===== config.mk =====
export PLATFORM = asap7
export DESIGN_NAME = uart_tx_fifo
export DESIGN_NICKNAME = d
export VERILOG_FILES = /design/src/rtl/uart_tx_fifo.sv
export SDC_FILE = /design/constraint.sdc
export NUM_CORES = 1
export LEC_CHECK = 0
export BUFFER_PORTS_ARGS = -buffer_cell BUFx4_ASAP7_75t_R
export CORE_MARGIN = 0.75
export CORE_UTILIZATION = 31
export CORNER = WC
export DETAILED_ROUTE_END_ITERATION = 10
export GPL_TIMING_DRIVEN = 0
export MAX_ROUTING_LAYER = M5
export PLACE_DENSITY = 0.57
export SLEW_MARGIN = 20
export SYNTH_ARGS = -nofsm -noshare
export SYNTH_HDL_FRONTEND = slang
export SYNTH_SLANG_ARGS = --single-unit
export TNS_END_PERCENT = 30

===== constraint.sdc =====
# times in ps, capacitances in fF
create_clock -name clk -period 720 [get_ports clk]
set_input_delay 108 -clock clk [delete_from_list [all_inputs] [get_ports clk]]
set_output_delay 108 -clock clk [all_outputs]
set_load 5 [all_outputs]

===== src/rtl/uart_tx_fifo.sv =====
// uart_tx_fifo: UART transmitter fed by an internal FIFO, with optional parity and 1 or 2 stop bits.
module uart_tx_fifo #(
  parameter int DATA_BITS  = 8,
  parameter int PARITY     = 0,
  parameter int STOP_BITS  = 1,
  parameter int FIFO_DEPTH = 8
) (
  input  logic                        clk,
  input  logic                        reset,
  input  logic                        baud_tick,
  input  logic [DATA_BITS-1:0]        s_data,
  input  logic                        s_valid,
  output logic                        s_ready,
  output logic                        tx,
  output logic                        busy,
  output logic                        tx_done,
  output logic [$clog2(FIFO_DEPTH):0] fifo_count
);
  localparam int AW = $clog2(FIFO_DEPTH);
  localparam int CW = AW + 1;
  localparam int IW = $clog2(DATA_BITS + 1);
  typedef enum logic [2:0] {S_IDLE, S_START, S_DATA, S_PAR, S_STOP} state_t;
  state_t r_state, w_state_n;
  logic [DATA_BITS-1:0] r_mem [FIFO_DEPTH];
  logic [AW-1:0] r_wr_ptr, r_rd_ptr;
  logic [CW-1:0] r_count;
  logic [DATA_BITS-1:0] r_data, w_data_n, w_head;
  logic [IW-1:0] r_idx, w_idx_n;
  logic [1:0] r_stop, w_stop_n, w_stop_inc;
  logic r_par, w_par_n, r_tx, w_tx_n, r_busy, w_busy_n, r_done, w_done_n;
  logic w_push, w_pop, w_nonempty;
  assign s_ready    = r_count != CW'(FIFO_DEPTH);
  assign w_push     = s_valid && s_ready;
  assign w_nonempty = r_count != '0;
  assign w_head     = r_mem[r_rd_ptr];
  assign w_stop_inc = r_stop + 2'd1;
  assign tx         = r_tx;
  assign busy       = r_busy;
  assign tx_done    = r_done;
  assign fifo_count = r_count;
  // r_data shifts right so the next bit to send is always bit 0; parity is latched at pop time
  always_comb begin
    w_state_n = r_state;
    w_data_n  = r_data;
    w_par_n   = r_par;
    w_idx_n   = r_idx;
    w_stop_n  = r_stop;
    w_tx_n    = r_tx;
    w_busy_n  = r_busy;
    w_done_n  = 1'b0;
    w_pop     = 1'b0;
    if (baud_tick) begin
      case (r_state)
        S_IDLE: begin
          w_pop     = w_nonempty;
          w_tx_n    = !w_nonempty;
          w_busy_n  = w_nonempty;
          w_state_n = w_nonempty ? S_START : S_IDLE;
        end
        S_START: begin
          w_tx_n    = r_data[0];
          w_data_n  = r_data >> 1;
          w_idx_n   = IW'(1);
          w_state_n = S_DATA;
        end
        S_DATA: begin
          if (r_idx == IW'(DATA_BITS)) begin
            w_tx_n    = (PARITY != 0) ? r_par : 1'b1;
            w_stop_n  = '0;
            w_state_n = (PARITY != 0) ? S_PAR : S_STOP;
          end else begin
            w_tx_n   = r_data[0];
            w_data_n = r_data >> 1;
            w_idx_n  = r_idx + IW'(1);
          end
        end
        S_PAR: begin
          w_tx_n    = 1'b1;
          w_stop_n  = '0;
          w_state_n = S_STOP;
        end
        S_STOP: begin
          w_stop_n = w_stop_inc;
          if (w_stop_inc == 2'(STOP_BITS)) begin
            w_done_n  = 1'b1;
            w_pop     = w_nonempty;
            w_tx_n    = !w_nonempty;
            w_busy_n  = w_nonempty;
            w_state_n = w_nonempty ? S_START : S_IDLE;
          end
        end
        default: w_state_n = S_IDLE;
      endcase
      if (w_pop) begin
        w_data_n = w_head;
        w_par_n  = (PARITY == 2) ? ^w_head : ~^w_head;
      end
    end
  end
  always_ff @(posedge clk) begin
    if (!reset) begin
      r_state  <= S_IDLE;
      r_data   <= '0;
      r_par    <= 1'b0;
      r_idx    <= '0;
      r_stop   <= '0;
      r_tx     <= 1'b1;
      r_busy   <= 1'b0;
      r_done   <= 1'b0;
      r_wr_ptr <= '0;
      r_rd_ptr <= '0;
      r_count  <= '0;
    end else begin
      r_state  <= w_state_n;
      r_data   <= w_data_n;
      r_par    <= w_par_n;
      r_idx    <= w_idx_n;
      r_stop   <= w_stop_n;
      r_tx     <= w_tx_n;
      r_busy   <= w_busy_n;
      r_done   <= w_done_n;
      r_wr_ptr <= r_wr_ptr + AW'(w_push);
      r_rd_ptr <= r_rd_ptr + AW'(w_pop);
      r_count  <= r_count + CW'(w_push) - CW'(w_pop);
    end
  end
  always_ff @(posedge clk) begin
    if (w_push) r_mem[r_wr_ptr] <= s_data;
  end
endmodule


==> results of run 1 <==
per-stage QoR:
stage / cells / instance area (um^2) / utilization (%)
after floorplan: 545 / 68.8 / -
after global placement: 672 / 73.9 / 34.1
after detailed placement: 672 / 73.9 / 34.1
after CTS: 687 / 76.4 / 35.3
after global routing: 687 / 76.4 / 35.3
final: 687 / 76.4 / 35.3
logic make-up after synthesis:
logic type	count (synthesis)	synth area share, %
simple gates	190	24.8
compound gates	149	23.4
buf+inv	100	9.11
fa+ha+maj	1	0.297
xor+xnor	11	2.56
flops	94	39.8
layout by cell type, fill, tap and decap left out, types with 2 or more instances in the layout:
master and n:
OA21x2 47, DFFHQNx1 94, OR3x1 17, AND4x1 3, AOI211x1 2, NAND2x1 74
AND3x1 15, BUFx4 28, AO21x1 39, OR2x4 6, NOR2x1 46, OA211x2 43
XOR2x2 2, OAI21x1 6, AND2x2 15, OR4x1 6, BUFx2 41, AND4x2 2
OA31x2 2, BUFx24 2, OR2x2 4, INVx1 53, AOI21x1 5, BUFx6f 4
XNOR2x2 9
synth_stat cells, types with 2 or more instances:
master	count	area share (%)
AND4x2	2	0.34
AND3x1	15	1.9
AO21x1	39	5.0
AOI21x1	5	0.85
OR2x2	4	0.51
OR2x4	6	1.0
OA211x2	43	7.3
DFFHQNx1	94	40
OAI21x1	6	1.0
OA21x2	47	7.0
XOR2x2	2	0.47
OR4x1	6	0.89
XNOR2x2	9	2.1
OA31x2	2	0.64
NAND2x1	74	9.4
NOR2x1	46	5.8
AND4x1	3	0.44
INVx1	53	3.4
BUFx6f	4	0.85
OR3x1	17	2.2
AOI211x1	2	0.51
BUFx2	41	4.3
AND2x2	15	1.9
registers in the layout (all words and copies together), names as in the netlist, 2 cells and up:
register    count
r_rd_ptr        3
r_idx           4
fifo_count      4
r_data          8
r_stop          2
r_wr_ptr        3
r_state         3
r_mem          64
critical path: cells and delay by family (launching register included):
family	cells	cell delay (ps)
and+or+nand+nor	4	175
buffers and inverters	1	34
xor gates and xnor gates	3	166
DFF	1	119
adders and majority gates	1	35
power groups by stage:
stage | clock network, mW | registers, mW | logic (mW)
after floorplan | 0 | 0.232 | 0.220
after global placement | 0 | 0.235 | 0.247
after detailed placement | 0 | 0.236 | 0.247
after CTS | 0.0919 | 0.230 | 0.249
after global routing | 0.0954 | 0.233 | 0.260
final | 0.0899 | 0.230 | 0.248
worst max-delay path by stage:
stage,endpoint,cells past startpoint,slack [ps]
after global routing,fifo_count[2],9,157
after detailed placement,fifo_count[2],10,153
after CTS,fifo_count[2],9,169
after floorplan,fifo_count[2],9,196
final,fifo_count[2],9,172
after global placement,fifo_count[2],10,159
layout make-up:
class,count,area [um^2],share of cell area (%)
well taps,108,3.15,4.12
flip-flops and latches,94,27.4,35.9
inverters,53,2.32,3.03
repair buffers,19,1.94,2.54
plain buffers,47,3.95,5.17
clock inverters,3,0.539,0.706
multi-input cells,351,35.1,46.0
clock buffers,12,2.00,2.61
metal layers:
| metal | vias to the layer above | GRT usage [%] | wire, um |
|---|---|---|---|
| M4 | 12 | 1.59 | 100 |
| M5 | 0 | 1.34 | 15 |
| M2 | 2504 | 17.1 | 639 |
| M7 | - | - | 0 |
| M1 | 1856 | - | - |
| M3 | 170 | 11.1 | 581 |
| M6 | 0 | - | 0 |
==> results.json, run 1 <==
{
  "vias": 4542,
  "combPwrFrac_pct": 43.7,
  "min_path_type": "input port to register",
  "crit_chain": "AND4x2 -> OR4x1 -> BUFx6f -> XNOR2x2 -> OR2x2 -> FAx1 -> XNOR2x2 -> XNOR2x2 -> AND2x2",
  "grt_use_total_pct": 8.24,
  "worst_hold_slack_ps": 60.7,
  "die_height_um": 16.4,
  "clk_latency_ps": 97,
  "die_w_um": 16.4,
  "wl_per_cell_um": 1.95,
  "core_um2": 217,
  "fillers": 1019,
  "p_leak_nw": 928,
  "h-tree-depth": 3,
  "route.detailed.drc": 0,
  "grt_pass1_wl_um": 2120,
  "crit_fanout": 10,
  "critPathMaxStageDelay_ps": 119,
  "drtIter0Drc": 91,
  "cts-resized-gates": 0,
  "cts_tree": "done",
  "postRouteAntennaNets": 0,
  "power.density_mw_per_mm2": 7430,
  "cp.required_ps": 802,
  "nNetsFinal": 588,
  "maxCapViolCount": 0,
  "async_flop_share_pct": 0,
  "status": "complete, no violations",
  "finalCriticalPeriod_ps": 548,
  "fmax_mhz": 1820,
  "drt_first_pass_iters": 3,
  "r2r_setup_slack_ps": 172,
  "drive_above_1_share_pct": 36.8,
  "rr_worst_depth": 9,
  "syn-cell-area_um2": 68.8,
  "min_delay_path_depth": 2,
  "synth_cell_type_count": 33,
  "irDropWorstVdd_mv": 2.00,
  "r2r_start": "fifo_count[3]",
  "post-cts-setup-buffers": 0,
  "power_frac_seq_pct": 40.5,
  "cts_hold_buffers": 0,
  "min_to": "tx_done",
  "gp_congestion": 0.605,
  "overflow": 0,
  "worst_setup_path_start_kind": "register",
  "ys_dominant_reg_cell": "DFFHQNx1",
  "num_antenna_cells": 0,
  "p_int_mw": 0.390,
  "portBuffers": 19,
  "fp-row-count": 54,
  "finalSetupViolCount": 0,
  "viasPerCell": 6.61,
  "pre_cts_slack_ps": 153,
  "tightest_slew_ps": 138,
  "clock_path_buffers": 2,
  "area_growth_pct": 11.1,
  "clockPowerShare_pct": 15.8,
  "period_share_pct": 76.1,
  "cts.sinks": 94,
  "cts_root_buf": "BUFx4",
  "cts.reportedPaths.clkPinSlew_ps": 43,
  "worstReg2RegEnd": "fifo_count[2]",
  "p_switching_mw": 0.177,
  "ios": 20,
  "wl_um": 1340,
  "total_power_mw": 0.568,
  "end_kind": "register",
  "synth_nets": 558,
  "setup_ws_ps": 172,
  "hold_path.startpoint": "baud_tick",
  "fin_skew_ps": 6.62,
  "report.final.slew_viol_count": 0,
  "grt_max_degree": 17,
  "timing.critical_path.from": "fifo_count[3]",
  "rsz0062_at_grt": "false",
  "ys_ff_latch": 94,
  "setup_tns_ps": 0,
  "syn_inst": 545,
  "cp.arrival_ps": 631,
  "synth.avg_cell_area_um2": 0.126,
  "cp_slowest_cell": "DFFHQNx1",
  "critical_path_class": "register to register",
  "grt_pass1_vias": 4104,
  "dieArea_um2": 269,
  "dp_hpwl_um": 955,
  "relSlewSlack_pct": 56.8,
  "crit_top_cell": "XNOR2x2",
  "yosysWarnings": 1,
  "cts_buffers": 9,
  "hold_violations": 0,
  "yosysSeqAreaShare_pct": 39.8,
  "p_sw_share_pct": 31.2,
  "start_util_pct": 31.8
}
(Power assumes the default switching activity.)
==> run 2, diff against run 1 <==
- ABC_AREA: not set -> 1
- clock period: 720 -> 560 ps (I/O delays scaled with it)
==> results.json, run 2 <==
{
  "start_util_pct": 31.4,
  "netlist.area_leader.share_pct": 37.9,
  "power.density_mw_per_mm2": 8120,
  "yosysWarnings": 1,
  "wl_per_cell_um": 2.04,
  "drt_first_pass_iters": 3,
  "syn-cell-area_um2": 72.4,
  "grt_max_degree": 19,
  "cts.sinks": 94,
  "clk_latency_ps": 101,
  "critical_path_class": "register to register",
  "drive_above_1_share_pct": 22.3,
  "clock_path_buffers": 2,
  "p_switching_mw": 0.240,
  "vias": 4557,
  "fp-row-count": 56,
  "finalInstanceArea_um2": 79.5,
  "synth_area_leaders": "DFFHQNx1 (38%), OAI21x1 (15%), NAND2x1 (11%), AOI21x1 (6.6%), AO21x1 (6.2%)",
  "num_antenna_cells": 0,
  "cp.arrival_ps": 564,
  "min_path_type": "input port to register",
  "period_share_pct": 86.4,
  "drtIter0Drc": 47,
  "min_delay_path_depth": 2,
  "crit_chain": "INVx1 -> AOI21x1 -> NAND3x1 -> NAND2x1 -> AND2x2 -> INVx1 -> FAx1 -> AND2x2",
  "synthTopCellsByCount": "DFFHQNx1 (94), OAI21x1 (90), NAND2x1 (87)",
  "final_cell_mix": "DFFHQNx1 (94), OAI21x1 (90), NAND2x1 (87)",
  "post-cts-setup-buffers": 0,
  "cts.reportedPaths.clkPinSlew_ps": 47,
  "h-tree-depth": 3,
  "grt_use_total_pct": 8.33,
  "core_um2": 230,
  "fin_skew_ps": 9.19,
  "p_sw_share_pct": 37.1,
  "combPwrFrac_pct": 39.0,
  "hold_violations": 0,
  "reg_top3": "r_mem (64), r_data (8)",
  "synth.avg_cell_area_um2": 0.132,
  "post_dp_cell_area_um2": 76.6,
  "clockPowerShare_pct": 16.7,
  "final_common_cell": "DFFHQNx1",
  "synth_top_area_cell": "DFFHQNx1",
  "worst_hold_slack_ps": 21.8,
  "overflow": 0,
  "postRouteAntennaNets": 0,
  "end_kind": "register",
  "crit_fanout": 6,
  "wl_um": 1400,
  "grt_pass1_wl_um": 2250,
  "power_frac_seq_pct": 44.3,
  "cts_buffers": 9,
  "portBuffers": 10,
  "finalSetupViolCount": 0,
  "cts-resized-gates": 0,
  "dp_hpwl_um": 1060,
  "cts_tree": "done",
  "synth_nets": 562,
  "setup_ws_ps": 76.3,
  "cts_hold_buffers": 0,
  "fmax_mhz": 2070,
  "viasPerCell": 6.63,
  "cp.required_ps": 640,
  "report.final.slew_viol_count": 0,
  "ios": 20,
  "route.detailed.drc": 0,
  "relSlewSlack_pct": 52.7,
  "cp_top_family": "simple AND/OR/NAND/NOR gates",
  "worst_setup_path_start_kind": "register",
  "critPathMaxStageDelay_ps": 117,
  "cp_num_buf_inv": 2,
  "status": "complete, no violations",
  "cp_slowest_cell": "DFFHQNx1",
  "die_height_um": 16.8,
  "irDropWorstVdd_mv": 2.10,
  "cts_root_buf": "BUFx4",
  "rsz0062_at_grt": "false",
  "top_register": "r_mem",
  "async_flop_share_pct": 0,
  "pre_cts_slack_ps": 76.6,
  "p_int_mw": 0.405,
  "ys_ff_latch": 94,
  "area_growth_pct": 9.91,
  "fillers": 1080,
  "p_leak_nw": 981,
  "yosysMostFrequentCell": "DFFHQNx1",
  "maxCapViolCount": 0,
  "setup_tns_ps": 0,
  "die_w_um": 16.8,
  "synth_cell_type_count": 28,
  "grt_pass1_vias": 4301,
  "gp_congestion": 0.636,
  "total_power_mw": 0.646,
  "tightest_slew_ps": 151,
  "syn_inst": 549,
  "ys_dominant_reg_cell": "DFFHQNx1",
  "regArea_um2": 27.4,
  "crit_cells": 8,
  "largest_reg_flops": 64,
  "multiInputGateArea_um2": 38.3,
  "yosysSeqAreaShare_pct": 37.9,
  "dieArea_um2": 282,
  "nNetsFinal": 583,
  "finalCriticalPeriod_ps": 484,
  "rr_worst_depth": 8
}
-- run 2: power groups by stage --
stage | combinational [mW] | clock [mW] | sequential [mW]
2_1_floorplan | 0.220 | 0 | 0.289
3_3_place_gp | 0.251 | 0 | 0.293
3_5_place_dp | 0.253 | 0 | 0.294
4_1_cts | 0.253 | 0.110 | 0.286
5_1_grt | 0.266 | 0.115 | 0.290
6_report | 0.252 | 0.108 | 0.286
-- run 2: layout make-up --
cell class | instances | share of cell area, %
plain buffers | 39 | 5.94
clock buffers | 11 | 1.85
clock inverters | 5 | 1.78
inverters | 41 | 2.36
multi-input cells | 375 | 48.2
flip-flops and latches | 94 | 34.5
well taps | 112 | 4.11
repair buffers | 10 | 1.28
-- run 2: cells by family after synthesis --
kind of cell / count (synthesis) / share of synthesized area, %
AO/OA/AOI/OAI: 205 / 30.6
AND/OR/NAND/NOR: 166 / 21.4
XOR/XNOR: 3 / 0.665
buffers and inverters: 80 / 9.13
flip-flops: 94 / 37.9
adder cells (fa/ha/maj): 1 / 0.282
-- run 2: stage by stage --
step | utilization (%) | cells
after floorplan | - | 549
after global placement | 33.3 | 671
after detailed placement | 33.3 | 671
after CTS | 34.5 | 687
after global routing | 34.5 | 687
final | 34.5 | 687
-- run 2: routing by layer --
metal  wire length, um  GRT usage (%)
M7                   0              -
M3                 690           12.5
M5                  27           1.55
M2                 617           15.5
M6                   0              -
M4                  65           1.56
-- run 2: path summary, 6_finish.rpt --
kind	slack, ps	startpoint	endpoint
setup reg to reg	76	r_state[2]	fifo_count[1]
hold / removal	22	baud_tick	tx_done
hold reg to reg	75	r_mem[6][3]	r_mem[6][3]
setup / recovery	76	r_state[2]	fifo_count[1]
==> run 3, diff against run 2 <==
- ABC_AREA: 1 -> not set
==> results.json, run 3 (synthesis gave the netlist of run 1 again) <==
{
  "clk_latency_ps": 98,
  "relSlewSlack_pct": 56.7,
  "irDropWorstVdd_mv": 2.58,
  "portBuffers": 19,
  "report.final.slew_viol_count": 0,
  "min_delay_path_depth": 2,
  "worstReg2RegEnd": "fifo_count[2]",
  "gp_congestion": 0.605,
  "num_antenna_cells": 0,
  "die_w_um": 16.4,
  "critical_path_class": "register to register",
  "top_register": "r_mem",
  "min_path_type": "input port to register",
  "grt_pass1_vias": 4104,
  "power.density_mw_per_mm2": 9550,
  "fmax_mhz": 1840,
  "rsz0062_at_grt": "false",
  "min_to": "tx_done",
  "cts_root_buf": "BUFx4",
  "drt_first_pass_iters": 3,
  "fp-row-count": 54,
  "setup_ws_ps": 16.9,
  "wl_per_cell_um": 1.95,
  "drtIter0Drc": 61,
  "h-tree-depth": 3,
  "rr_worst_depth": 9,
  "grt_use_total_pct": 8.24,
  "period_share_pct": 97.0,
  "cts_buffers": 9,
  "viasPerCell": 6.69,
  "postRouteAntennaNets": 0,
  "cts.sinks": 94,
  "hold_violations": 0,
  "fin_skew_ps": 6.75,
  "cp.required_ps": 643,
  "cts.reportedPaths.clkPinSlew_ps": 43,
  "overflow": 0,
  "dp_hpwl_um": 955,
  "hold_path.startpoint": "baud_tick",
  "r2r_setup_slack_ps": 17,
  "wl_um": 1350,
  "finalCriticalPeriod_ps": 543,
  "stdcell_count": 690,
  "end_kind": "register",
  "p_leak_nw": 931,
  "die_height_um": 16.4,
  "largest_reg_flops": 64,
  "nNetsFinal": 591,
  "tightest_slew_ps": 138,
  "pre_cts_slack_ps": 8.85,
  "finalInstanceArea_um2": 76.7,
  "r2r_start": "fifo_count[2]",
  "drive_above_1_share_pct": 37.1,
  "reg_top3": "r_mem (64), r_data (8)",
  "ios": 20,
  "finalSetupViolCount": 0,
  "worst_setup_path_start_kind": "register",
  "cts_tree": "done",
  "setup_tns_ps": 0,
  "fillers": 1016,
  "status": "complete, no violations",
  "final_cell_mix": "DFFHQNx1 (94), NAND2x1 (74), INVx1 (53)",
  "crit_fanout": 10,
  "clock_path_buffers": 2,
  "grt_pass1_wl_um": 2120,
  "cp.arrival_ps": 626,
  "total_power_mw": 0.732,
  "cts-resized-gates": 0,
  "post_dp_cell_area_um2": 73.9,
  "start_util_pct": 31.8,
  "grt_max_degree": 17,
  "maxCapViolCount": 0,
  "dieArea_um2": 269,
  "route.detailed.drc": 0,
  "dp.cells": 672,
  "core_um2": 217,
  "vias": 4617,
  "timing.critical_path.from": "fifo_count[2]",
  "final_common_cell": "DFFHQNx1",
  "area_growth_pct": 11.4
}
==> run 3: cell types whose count changed in the layout (fill, tap and decap cells not counted), sizes merged, moves of 7 or more <==
cell / delta
INV: +13
NAND2: -19
BUF: +21
AO21: -12
OR3: +14
AOI21: -36
OA211: +43
OAI21: -84
OA21: +25
NOR2: +21
XNOR2: +7
==> run 3: what timing repair did <==
item                       4_1_cts  5_1_grt
setup endpoints to repair        0        1
hold buffers                     0        0
setup buffers                    0        3
==> run 3: worst max-delay path by stage <==
stage | slack (ps) | cells past startpoint | endpoint
floorplan | 36 | 9 | fifo_count[2]
global placement | 15 | 9 | fifo_count[2]
detailed placement | 9 | 9 | fifo_count[2]
CTS | 9 | 9 | fifo_count[2]
global route | 5 | 9 | fifo_count[2]
finish | 17 | 9 | fifo_count[2]
==> run 3: through the flow <==
| stage | util (%) | hold WS (ps) |
|---|---|---|
| after detailed placement | 34.1 | 97.3 |
| after global placement | 34.1 | 97.5 |
| after CTS | 35.3 | 31.3 |
| after floorplan | - | 94.5 |
| after global routing | 35.4 | 29.7 |
| final | 35.4 | 35.8 |
==> run 3: critical path, stage by stage, from the launching register on <==
cell and delay (ps):
DFFHQNx1 118, AND4x2 53, OR4x1 63, BUFx6f 37, XNOR2x2 45, OR2x2 39
FAx1 35, XNOR2x2 64, XNOR2x2 43, AND2x2 28
==> run 3: cell type report <==
type                    count  area, um^2  area share [%]
clock buffers              12        2.00            2.61
plain buffers              47        3.95            5.15
flip-flops and latches     94        27.4            35.8
clock inverters             3       0.539           0.704
inverters                  53        2.32            3.02
multi-input cells         351        35.1            45.8
well taps                 108        3.15            4.11
repair buffers             22        2.16            2.81
==> run 3: per-layer routing <==
metal	up-vias	GRT usage (%)	wire length, um
M2	2551	17.1	646
M6	0	-	0
M5	0	1.34	15
M7	-	-	0
M3	187	11.1	587
M1	1862	-	-
M4	17	1.59	97
==> run 3: where the power goes <==
part           switching [mW]  leakage, nW  internal, mW  total, mW
registers              0.0415          289         0.253      0.295
logic                   0.131          597         0.190      0.322
clock network          0.0559         44.7        0.0597      0.116
total                   0.229          931         0.503      0.732
